File: config.mk
export PLATFORM = asap7
export DESIGN_NAME = zld_xc_flat
export DESIGN_NICKNAME = d
export VERILOG_FILES = /design/src/rtl/zld_xc_if.sv /design/src/rtl/zld_xc.sv /design/src/flat_wrapper.sv
export SDC_FILE = /design/constraint.sdc
export NUM_CORES = 1
export LEC_CHECK = 0
export BUFFER_PORTS_ARGS = -buffer_cell BUFx2_ASAP7_75t_R
export CAP_MARGIN = 20
export CORE_AREA = 1 1 5.1 5.3
export CORNER = TC
export CTS_CLUSTER_SIZE = 12
export DETAILED_ROUTE_END_ITERATION = 10
export DIE_AREA = 0 0 6.1 6.3
export PLACE_DENSITY = 0.52
export SLEW_MARGIN = 30
export SYNTH_ARGS = -nofsm -noshare
export SYNTH_HDL_FRONTEND = slang
export SYNTH_SLANG_ARGS = --single-unit
export TNS_END_PERCENT = 30
File: constraint.sdc
# times in ps, capacitances in fF
create_clock -name clock -period 326 [get_ports clock]
set_input_delay 16.3 -clock clock [delete_from_list [all_inputs] [get_ports clock]]
set_output_delay 16.3 -clock clock [all_outputs]
set_load 1 [all_outputs]
File: src/rtl/zld_xc_if.sv
`default_nettype none
// ============================================================================
// Module      : zld_xc_if
// Description : Token-in / word-out stream bundle for the zero run-length
//               decoder. The slave side is the decoder itself; the master
//               side is the surrounding environment (upstream token source
//               and downstream word sink).
// Revision    : 1.0 - initial release
// ============================================================================
interface zld_xc_if #(
    parameter int WI = 3,
    parameter int WO = 2
);
    logic [WI-1:0] i_d;
    logic          i_v;
    logic          i_b;
    logic [WO-1:0] o_d;
    logic          o_v;
    logic          o_b;

    modport slave (
        input  i_d,
        input  i_v,
        input  o_b,
        output i_b,
        output o_d,
        output o_v
    );

    modport master (
        output i_d,
        output i_v,
        output o_b,
        input  i_b,
        input  o_d,
        input  o_v
    );
endinterface
`default_nettype wire

File: src/rtl/zld_xc.sv
`default_nettype none
// ============================================================================
// Module      : zld_xc
// Description : Zero run-length decoder. Each token is either a literal word
//               (MSB=0) or a run of field+1 zero words (MSB=1). Output is a
//               single registered word slot with valid/backpressure flow
//               control; upstream is held off while a run is expanding.
// Revision    : 1.0 - initial release
// ============================================================================
module zld_xc #(
    parameter int WI = 3,
    parameter int WO = 2
) (
    input  logic   clock,
    input  logic   reset,
    zld_xc_if.slave bus
);

    logic [WO-1:0] out_d;
    logic          out_v;
    logic [WO-1:0] run_cnt;     // zeros still owed after the word in out_d
    logic          run_act;     // run expansion in progress

    logic          slot_free;
    logic          in_busy;
    logic          accept;
    logic          tok_run;
    logic [WO-1:0] tok_field;

    // Token decode and handshake: the slot can take a new word when it is
    // empty or its current word leaves this cycle. Backpressure depends only
    // on registers and o_b so it never loops back through i_v/i_d.
    always_comb begin
        slot_free = !out_v || !bus.o_b;
        in_busy   = run_act || !slot_free;
        accept    = bus.i_v && !in_busy;
        tok_run   = bus.i_d[WI-1];
        tok_field = bus.i_d[WO-1:0];
    end

    assign bus.i_b = in_busy;
    assign bus.o_d = out_d;
    assign bus.o_v = out_v;

    // Output slot and run expansion, in priority order: owed zeros first,
    // then a freshly accepted token, otherwise drain or hold.
    always_ff @(posedge clock or negedge reset) begin
        if (!reset) begin
            out_d   <= '0;
            out_v   <= 1'b0;
            run_cnt <= '0;
            run_act <= 1'b0;
        end else if (run_act && slot_free) begin
            // run_act is cleared as run_cnt reaches zero, so it never wraps
            out_d   <= '0;
            out_v   <= 1'b1;
            run_cnt <= run_cnt - WO'(1);
            run_act <= (run_cnt != WO'(1));
        end else if (accept && !tok_run) begin
            out_d   <= tok_field;
            out_v   <= 1'b1;
        end else if (accept) begin
            // first zero of the run loads now; the field counts the rest
            out_d   <= '0;
            out_v   <= 1'b1;
            run_cnt <= tok_field;
            run_act <= (tok_field != '0);
        end else if (slot_free) begin
            out_v   <= 1'b0;
        end
    end

endmodule
`default_nettype wire

File: src/flat_wrapper.sv
// flat-port wrapper written by rule: the top's interface ports become plain ports
module zld_xc_flat 
#(
    parameter int WI = 3,
    parameter int WO = 2
)
  (clock, reset, bus_i_d, bus_i_v, bus_o_b, bus_i_b, bus_o_d, bus_o_v);
  zld_xc_if #(.WI(WI), .WO(WO)) bus_i ();
  input  logic clock;
  input  logic reset;
  input wire logic [$bits(bus_i.i_d)-1:0] bus_i_d;
  input wire logic [$bits(bus_i.i_v)-1:0] bus_i_v;
  input wire logic [$bits(bus_i.o_b)-1:0] bus_o_b;
  output wire logic [$bits(bus_i.i_b)-1:0] bus_i_b;
  output wire logic [$bits(bus_i.o_d)-1:0] bus_o_d;
  output wire logic [$bits(bus_i.o_v)-1:0] bus_o_v;
  assign bus_i.i_d = bus_i_d;
  assign bus_i.i_v = bus_i_v;
  assign bus_i.o_b = bus_o_b;
  assign bus_i_b = bus_i.i_b;
  assign bus_o_d = bus_i.o_d;
  assign bus_o_v = bus_i.o_v;
  zld_xc #(.WI(WI), .WO(WO)) u_core (.clock(clock), .reset(reset), .bus(bus_i));
endmodule
==> out/metrics.yaml, run 1 <==
nets: 68
place.gp.congestion: 0.474
synth_area_per_cell_sq_um: 0.133
max_freq_mhz: 4480
synth_seq_cells: 6
criticalPathCategory: "register to primary output"
cts_max_path_buffers: 2
gr-usage-all-layers: 0.0335
drv_cap: 0
via_per_inst: 4.98
rows: 15
layout_commonest_cell: "BUFx2"
synth_area_sq_um: 5.34
io_pins: 11
routed-via-count: 443
finalClockSkew_ps: 1.69
die_area_sq_um: 38.4
ir_worst_vdd_mv: 2.85
p_int_mw: 0.0641
worstSetupEndpointType: "primary output"
ys_warn_count: 1
die_h_um: 6.30
finalPower_mw: 0.102
overflow: 0
antennaDiodeCount: 0
start_kind: "register"
leakagePower_nw: 4.37
numCtsBuffers: 3
slew-limit-headroom: 0.763
holdCritPathClass: "input pin to asynchronous set/reset pin"
fin_crit_sh: 0.684
mostFrequentLayoutCells: "BUFx2 (15), DFFASRHQNx1 (6), TIEHIx1 (6), INVx1 (5), AO21x1 (4)"
core_sq_um: 16.4
min_period_ps: 223
drive_above_1_share: 0.356
cts_tree: "built"
status: "finished, final reports clean"
worst_pin_slew_ps: 75.9
syn_inst: 40
setup_viol: 0
h-tree-depth: 1
grt_setup_unrepaired: "false"
clock_sinks: 6
cts-root-buf: "BUFx2"
path_clk_slew_ps: 13
postCtsSetupRepairBufs: 0
n_fill_cell: 85
wl_m2_um: 38
drc: 0
grt_pass1_vias: 401
ant_nets: 0
ys_types: 21
start_util: 0.325
wl_m3_um: 44
clk_latency_ps: 36
dpl.hpwl_um: 83
cp_max_fo: 9
grt_pass1_wl_um: 158
ys_seq_area_frac: 0.426
crit_required_ps: 310
setup_tns_ps: 0
clockPowerShare: 0.170
cts_hold_buffers: 2
syn2layout_area_growth_pct: 38.3
slew_viol_final: 0
p_switching_mw: 0.0375
fp.dieW_um: 6.10
io_buffers: 10
arrival_ps: 207
grt_max_degree: 10
crit_path_cell_trace: "INVx1 > AO21x1 > BUFx2"
p_per_area_nw_per_um2: 13800
slowest_stage: "DFFASRHQNx1"
wl_m4_um: 11
ctsResizeCount: 0
critPathTopFamily: "flip-flops"
drt_iter0_drc: 12
max_stage_delay_ps: 87
path_buf_inv: 2
pwr-share-seq: 0.412
hold_viol: 0
dr.pass1.iters: 2
swShare: 0.369
wirelength_um: 102
combPwrFrac: 0.418
wl_per_cell_um: 1.15
synthesized netlist by cell type, drive strengths merged:
cell	instances	area share
OA21	1	0.019
AND5	1	0.022
AO22	1	0.025
AND4	3	0.057
NOR2	2	0.044
OR2	1	0.016
AOI21	1	0.022
DFFASRHQN	6	0.43
AO21	4	0.066
AND2	2	0.033
OR3	2	0.033
BUF	1	0.027
INV	6	0.052
TIEHI	1	0.0082
NAND2	3	0.049
OR4	1	0.019
AO221	1	0.027
AO32	1	0.022
AND3	2	0.033
final timing paths:
path                       slack [ps]                           from                            end  cells past startpoint
max                               103     u_core.run_act$_DFFE_PN0P_                        bus_i_b                      3
min                                 5                          reset  u_core.run_cnt[0]$_DFFE_PN0P_                      3
max reg2reg                       128     u_core.run_act$_DFFE_PN0P_  u_core.run_cnt[1]$_DFFE_PN0P_                      4
min reg2reg                        70  u_core.bus.o_d[1]$_DFFE_PN0P_  u_core.bus.o_d[1]$_DFFE_PN0P_                      2
max in group asynchronous         306                          reset     u_core.run_act$_DFFE_PN0P_                      3
min in group clock                 10                        bus_i_v     u_core.bus.o_v$_DFFE_PN0P_                      2
cell families after synthesis:
| family | share of synthesized area |
|---|---|
| AND/OR/NAND/NOR | 0.306 |
| AO/OA/AOI/OAI | 0.180 |
| buffers and inverters | 0.0792 |
| flip-flops | 0.426 |
| other | 0.00820 |
tightest hold or removal path: stages:
cell and delay [ps]:
BUFx2 13, BUFx2 15, BUFx2 25
through the flow:
stage	area, sq um	cells	util	hold slack [ps]	setup WS [ps]
detailed placement	7.01	84	0.428	14.7	130
global route	7.38	89	0.450	6.66	94.8
global placement	7.01	84	0.428	14.7	131
finish	7.38	89	0.450	5.24	103
CTS	7.38	89	0.450	6.32	103
floorplan	5.55	45	-	-4.86	149
sequential cells by signal, indices dropped and copies added (netlist names):
signal,count
u_core.bus.o_d,2
u_core.bus.o_v,1
u_core.run_act,1
u_core.run_cnt,2
power by group through the flow:
stage,Sequential [mW],Clock (mW),Combinational (mW)
6_report,0.0419,0.0173,0.0425
5_1_grt,0.0426,0.0183,0.0445
4_1_cts,0.0418,0.0173,0.0427
3_5_place_dp,0.0423,0,0.0421
3_3_place_gp,0.0422,0,0.0426
2_1_floorplan,0.0378,0,0.0401
area by class of cell:
type | instances | area, sq um | share of cell area
Clock buffer | 3 | 0.219 | 0.0296
Inverter | 6 | 0.277 | 0.0375
Multi-Input combinational cell | 26 | 2.60 | 0.352
Sequential cell | 6 | 2.27 | 0.308
Tap cell | 30 | 0.875 | 0.119
Tie cell | 6 | 0.262 | 0.0356
Timing Repair Buffer | 12 | 0.875 | 0.119
per-layer routing:
layer  share of wire  vias to the layer above  track usage
M1                 -                      173            -
M2              0.37                      231       0.0723
M3              0.43                       30       0.0545
M4              0.11                        9       0.0126
M5             0.059                        0       0.0283
M6                 0                        0            0
M7                 0                        -            0
Power figures use the tool's default switching activity.
==> run 2: changes to the inputs <==
- clock period: 326 -> 210 ps (I/O delays scaled with it)
==> out/metrics.yaml, run 2 (synthesis results as in run 1) <==
cts_max_path_buffers: 2
crit_path_cell_trace: "BUFx6f > NOR2x2 > AO221x1 > AND2x2 > OR3x1"
register_area_sq_um: 2.27
nets: 72
finalPower_mw: 0.173
die_area_sq_um: 38.4
hold_depth: 2
wl_per_cell_um: 1.19
wirelength_um: 111
worstSetupEndpointType: "register"
setup_viol: 0
numCtsBuffers: 3
r2r_slack_ps: 22
drive_above_1_share: 0.397
clock_sinks: 6
instances_no_fill: 93
worst_pin_slew_ps: 48.8
die_h_um: 6.30
dpl.hpwl_um: 85.7
use_m2: 0.0786
critPathTopFamily: "flip-flops"
setup_tns_ps: 0
io_buffers: 10
ant_nets: 0
min_from: "bus_i_v"
hold_viol: 0
fin_crit_sh: 0.898
slowest_stage: "DFFASRHQNx1"
slew-limit-headroom: 0.847
r2r-start: "u_core.run_act$_DFFE_PN0P_"
layout_commonest_cell: "BUFx2"
crit_required_ps: 240
syn2layout_area_growth_pct: 45.6
grt_max_degree: 7
slew_viol_final: 0
gr-usage-m4: 0.0149
core_sq_um: 16.4
n_fill_cell: 85
top_usage_layer: "M2"
fin_area_sq_um: 7.77
ir_worst_vdd_mv: 4.20
leakagePower_nw: 4.90
place.gp.congestion: 0.474
drv_cap: 0
drt_iter0_drc: 3
arrival_ps: 218
rr_endpoint: "u_core.run_cnt[1]$_DFFE_PN0P_"
path_buf_inv: 1
drc: 0
start_util: 0.325
cts_tree: "built"
placed_cells: 85
placed_cell_area_sq_um: 7.10
gr-usage-all-layers: 0.0389
holdCritPathClass: "input pin to register"
grt_setup_unrepaired: "false"
p_per_area_nw_per_um2: 22300
criticalPathCategory: "register to register"
via_per_inst: 4.92
holdPathEnd: "u_core.bus.o_v$_DFFE_PN0P_"
start_kind: "register"
rows: 15
ctsResizeCount: 0
cp_max_fo: 3
cts-root-buf: "BUFx2"
clk_latency_ps: 36
max_freq_mhz: 5310
grt_pass1_wl_um: 185
multi_input_area_sq_um: 2.60
finalClockSkew_ps: 1.65
grt.m3_usage: 0.0724
dr.pass1.iters: 2
routed-via-count: 458
antennaDiodeCount: 0
io_pins: 11
fp.dieW_um: 6.10
overflow: 0
max_stage_delay_ps: 67
status: "finished, final reports clean"
mostFrequentLayoutCells: "BUFx2 (16), DFFASRHQNx1 (6), TIEHIx1 (6), INVx1 (5), AO21x1 (4)"
h-tree-depth: 1
path_clk_slew_ps: 14
min_period_ps: 188
grt_pass1_vias: 452
rr_worst_depth: 5
run 2: changes by cell type in the layout (fill, tap and decap cells not counted):
cell / before / now
BUFx3: 0 / 2
BUFx6f: 0 / 1
BUFx2: 15 / 16
run 2: worst max-delay path by stage:
stage / from / end / depth (start not counted)
final: u_core.run_act$_DFFE_PN0P_ / u_core.run_cnt[1]$_DFFE_PN0P_ / 5
after detailed placement: u_core.run_act$_DFFE_PN0P_ / u_core.run_cnt[1]$_DFFE_PN0P_ / 4
after global placement: u_core.run_act$_DFFE_PN0P_ / u_core.run_cnt[1]$_DFFE_PN0P_ / 4
after CTS: u_core.run_act$_DFFE_PN0P_ / bus_i_b / 3
after floorplan: u_core.run_cnt[0]$_DFFE_PN0P_ / u_core.run_cnt[1]$_DFFE_PN0P_ / 4
after global routing: u_core.run_act$_DFFE_PN0P_ / bus_i_b / 3
run 2: repair_timing:
action,CTS,global route
hold buffers,3,0
setup endpoints to repair,1,0
hold endpoints to repair,6,0
setup buffers,2,0
run 2: layout make-up:
class | count | share of cell area
multi-input combinational | 26 | 0.334
sequential | 6 | 0.293
timing repair buffer | 16 | 0.163
tap | 30 | 0.113
inverter | 6 | 0.0356
tie | 6 | 0.0338
clock buffer | 3 | 0.0281
run 2: power breakdown:
| part | switching (mW) | internal, mW | leakage, nW |
|---|---|---|---|
| Clock | 0.0124 | 0.0145 | 0.205 |
| Sequential | 0.00995 | 0.0487 | 1.02 |
| Combinational | 0.0397 | 0.0479 | 3.68 |
| Total | 0.0621 | 0.111 | 4.90 |
run 2: per-stage QoR:
step / hold WS, ps / util / setup WS, ps
after floorplan: -10.7 / - / 33.4
after global placement: 8.90 / 0.433 / 15.3
after detailed placement: 8.85 / 0.433 / 13.6
after CTS: 4.18 / 0.474 / 23.5
after global routing: 3.32 / 0.474 / 15.9
final: 4.79 / 0.474 / 21.5
run 2: routing by layer:
layer,share of wire,wire length (um)
M2,0.37,41
M7,0,0
M6,0,0
M3,0.46,51
M5,0.054,6
M4,0.11,12
==> run 3: changes to the inputs <==
- BUFFER_PORTS_ARGS: -buffer_cell BUFx2_ASAP7_75t_R -> -buffer_cell BUFx4_ASAP7_75t_R
==> out/metrics.yaml, run 3 (synthesis results as in run 1) <==
finalPower_mw: 0.171
pwr-share-seq: 0.349
instances_no_fill: 91
die_h_um: 6.30
combPwrFrac: 0.491
nets: 70
p_switching_mw: 0.0610
setup_viol: 0
drv_cap: 0
path_buf_inv: 1
grt_max_degree: 7
hold_viol: 0
ant_nets: 0
critPathTopFamily: "simple AND/OR/NAND/NOR gates"
dpl.hpwl_um: 81.2
crit_path_cell_trace: "BUFx3 > NOR2x2 > AO221x1 > AND2x2 > OR3x1"
drc: 0
via_per_inst: 4.89
drt_iter0_drc: 6
p_int_mw: 0.110
mostFrequentLayoutCells: "BUFx4 (10), DFFASRHQNx1 (6), TIEHIx1 (6), INVx1 (5), BUFx2 (5)"
antennaDiodeCount: 0
setup_tns_ps: 0
wirelength_um: 110
dr.pass1.iters: 3
clockPowerShare: 0.160
slew_viol_final: 0
p_per_area_nw_per_um2: 21800
grt_setup_unrepaired: "false"
finalClockSkew_ps: 2.09
cts_tree: "built"
cts-root-buf: "BUFx2"
syn2layout_area_growth_pct: 47.0
path_clk_slew_ps: 14
fin_crit_sh: 0.895
max_freq_mhz: 5320
core_sq_um: 16.4
placed_cell_area_sq_um: 7.30
io_buffers: 10
routed-via-count: 445
min_period_ps: 188
criticalPathCategory: "register to register"
cp_max_fo: 6
clk_latency_ps: 36
numCtsBuffers: 3
gr-usage-all-layers: 0.0422
start_util: 0.325
h-tree-depth: 1
rows: 15
holdCritPathClass: "input pin to asynchronous set/reset pin"
slew-limit-headroom: 0.800
grt_pass1_vias: 426
slowest_stage: "DFFASRHQNx1"
ir_worst_vdd_mv: 4.28
fin_area_sq_um: 7.84
swShare: 0.356
placed_cells: 84
clock_sinks: 6
worstSetupEndpointType: "register"
grt_pass1_wl_um: 190
wl_per_cell_um: 1.21
cts_max_path_buffers: 2
place.gp.congestion: 0.485
crit_required_ps: 241
die_area_sq_um: 38.4
worst_pin_slew_ps: 64.0
start_kind: "register"
overflow: 0
drive_above_1_share: 0.377
max_stage_delay_ps: 60
fp.dieW_um: 6.10
arrival_ps: 219
io_pins: 11
layout_commonest_cell: "BUFx4"
status: "finished, final reports clean"
leakagePower_nw: 5.19
## run 3: through the flow
stage / hold WS [ps] / util / setup slack, ps
final: 5.01 / 0.478 / 22.1
after global placement: 11.3 / 0.445 / 15.0
after floorplan: -10.7 / - / 33.4
after detailed placement: 11.2 / 0.445 / 13.6
after global routing: 6.69 / 0.478 / 19.4
after CTS: 5.23 / 0.478 / 23.2
## run 3: worst register-to-register path: cells and delay by family (launching register included)
kind / cells / stage delay [ps]
AND/OR/NAND/NOR: 3 / 62
flip-flops: 1 / 60
AO/OA/AOI/OAI: 1 / 32
buffers and inverters: 1 / 28
## run 3: path summary, 6_finish.rpt
check                      cells after the start                          start  slack (ps)                             to
max                                            5     u_core.run_act$_DFFE_PN0P_          22  u_core.run_cnt[1]$_DFFE_PN0P_
min                                            3                          reset           5     u_core.bus.o_v$_DFFE_PN0P_
max reg2reg                                    5     u_core.run_act$_DFFE_PN0P_          22  u_core.run_cnt[1]$_DFFE_PN0P_
min reg2reg                                    2  u_core.bus.o_d[1]$_DFFE_PN0P_          70  u_core.bus.o_d[1]$_DFFE_PN0P_
max in group asynchronous                      3                          reset         190     u_core.run_act$_DFFE_PN0P_
min in group clock                             2                        bus_i_v           8     u_core.bus.o_v$_DFFE_PN0P_
## run 3: routing by layer
layer	share of wire	wire length (um)	track usage	vias up
M1	-	-	-	177
M2	0.37	41	0.0867	238
M3	0.44	48	0.0659	21
M4	0.091	10	0.0149	9
M5	0.091	10	0.0446	0
M6	0	0	0	0
M7	0	0	0	-
## run 3: power by group through the flow
stage	sequential (mW)	clock (mW)	combinational, mW
4_1_cts	0.0595	0.0273	0.0843
6_report	0.0598	0.0274	0.0841
3_5_place_dp	0.0655	0	0.0707
3_3_place_gp	0.0655	0	0.0714
2_1_floorplan	0.0587	0	0.0622
5_1_grt	0.0603	0.0287	0.0887
## run 3: repair_timing
item	in CTS	in global routing
hold buffers	2	0
setup buffers	2	0
hold endpoints to repair	6	0
resized for setup	0	0
setup endpoints to repair	1	0
## run 3: final cells by class
type                    count  area, sq um
clock buffers               3        0.219
fillers                    92         8.56
inverters                   6        0.277
multi-input cells          26         2.60
flip-flops and latches      6         2.27
well taps                  30        0.875
tie cells                   6        0.262
repair buffers             14         1.34
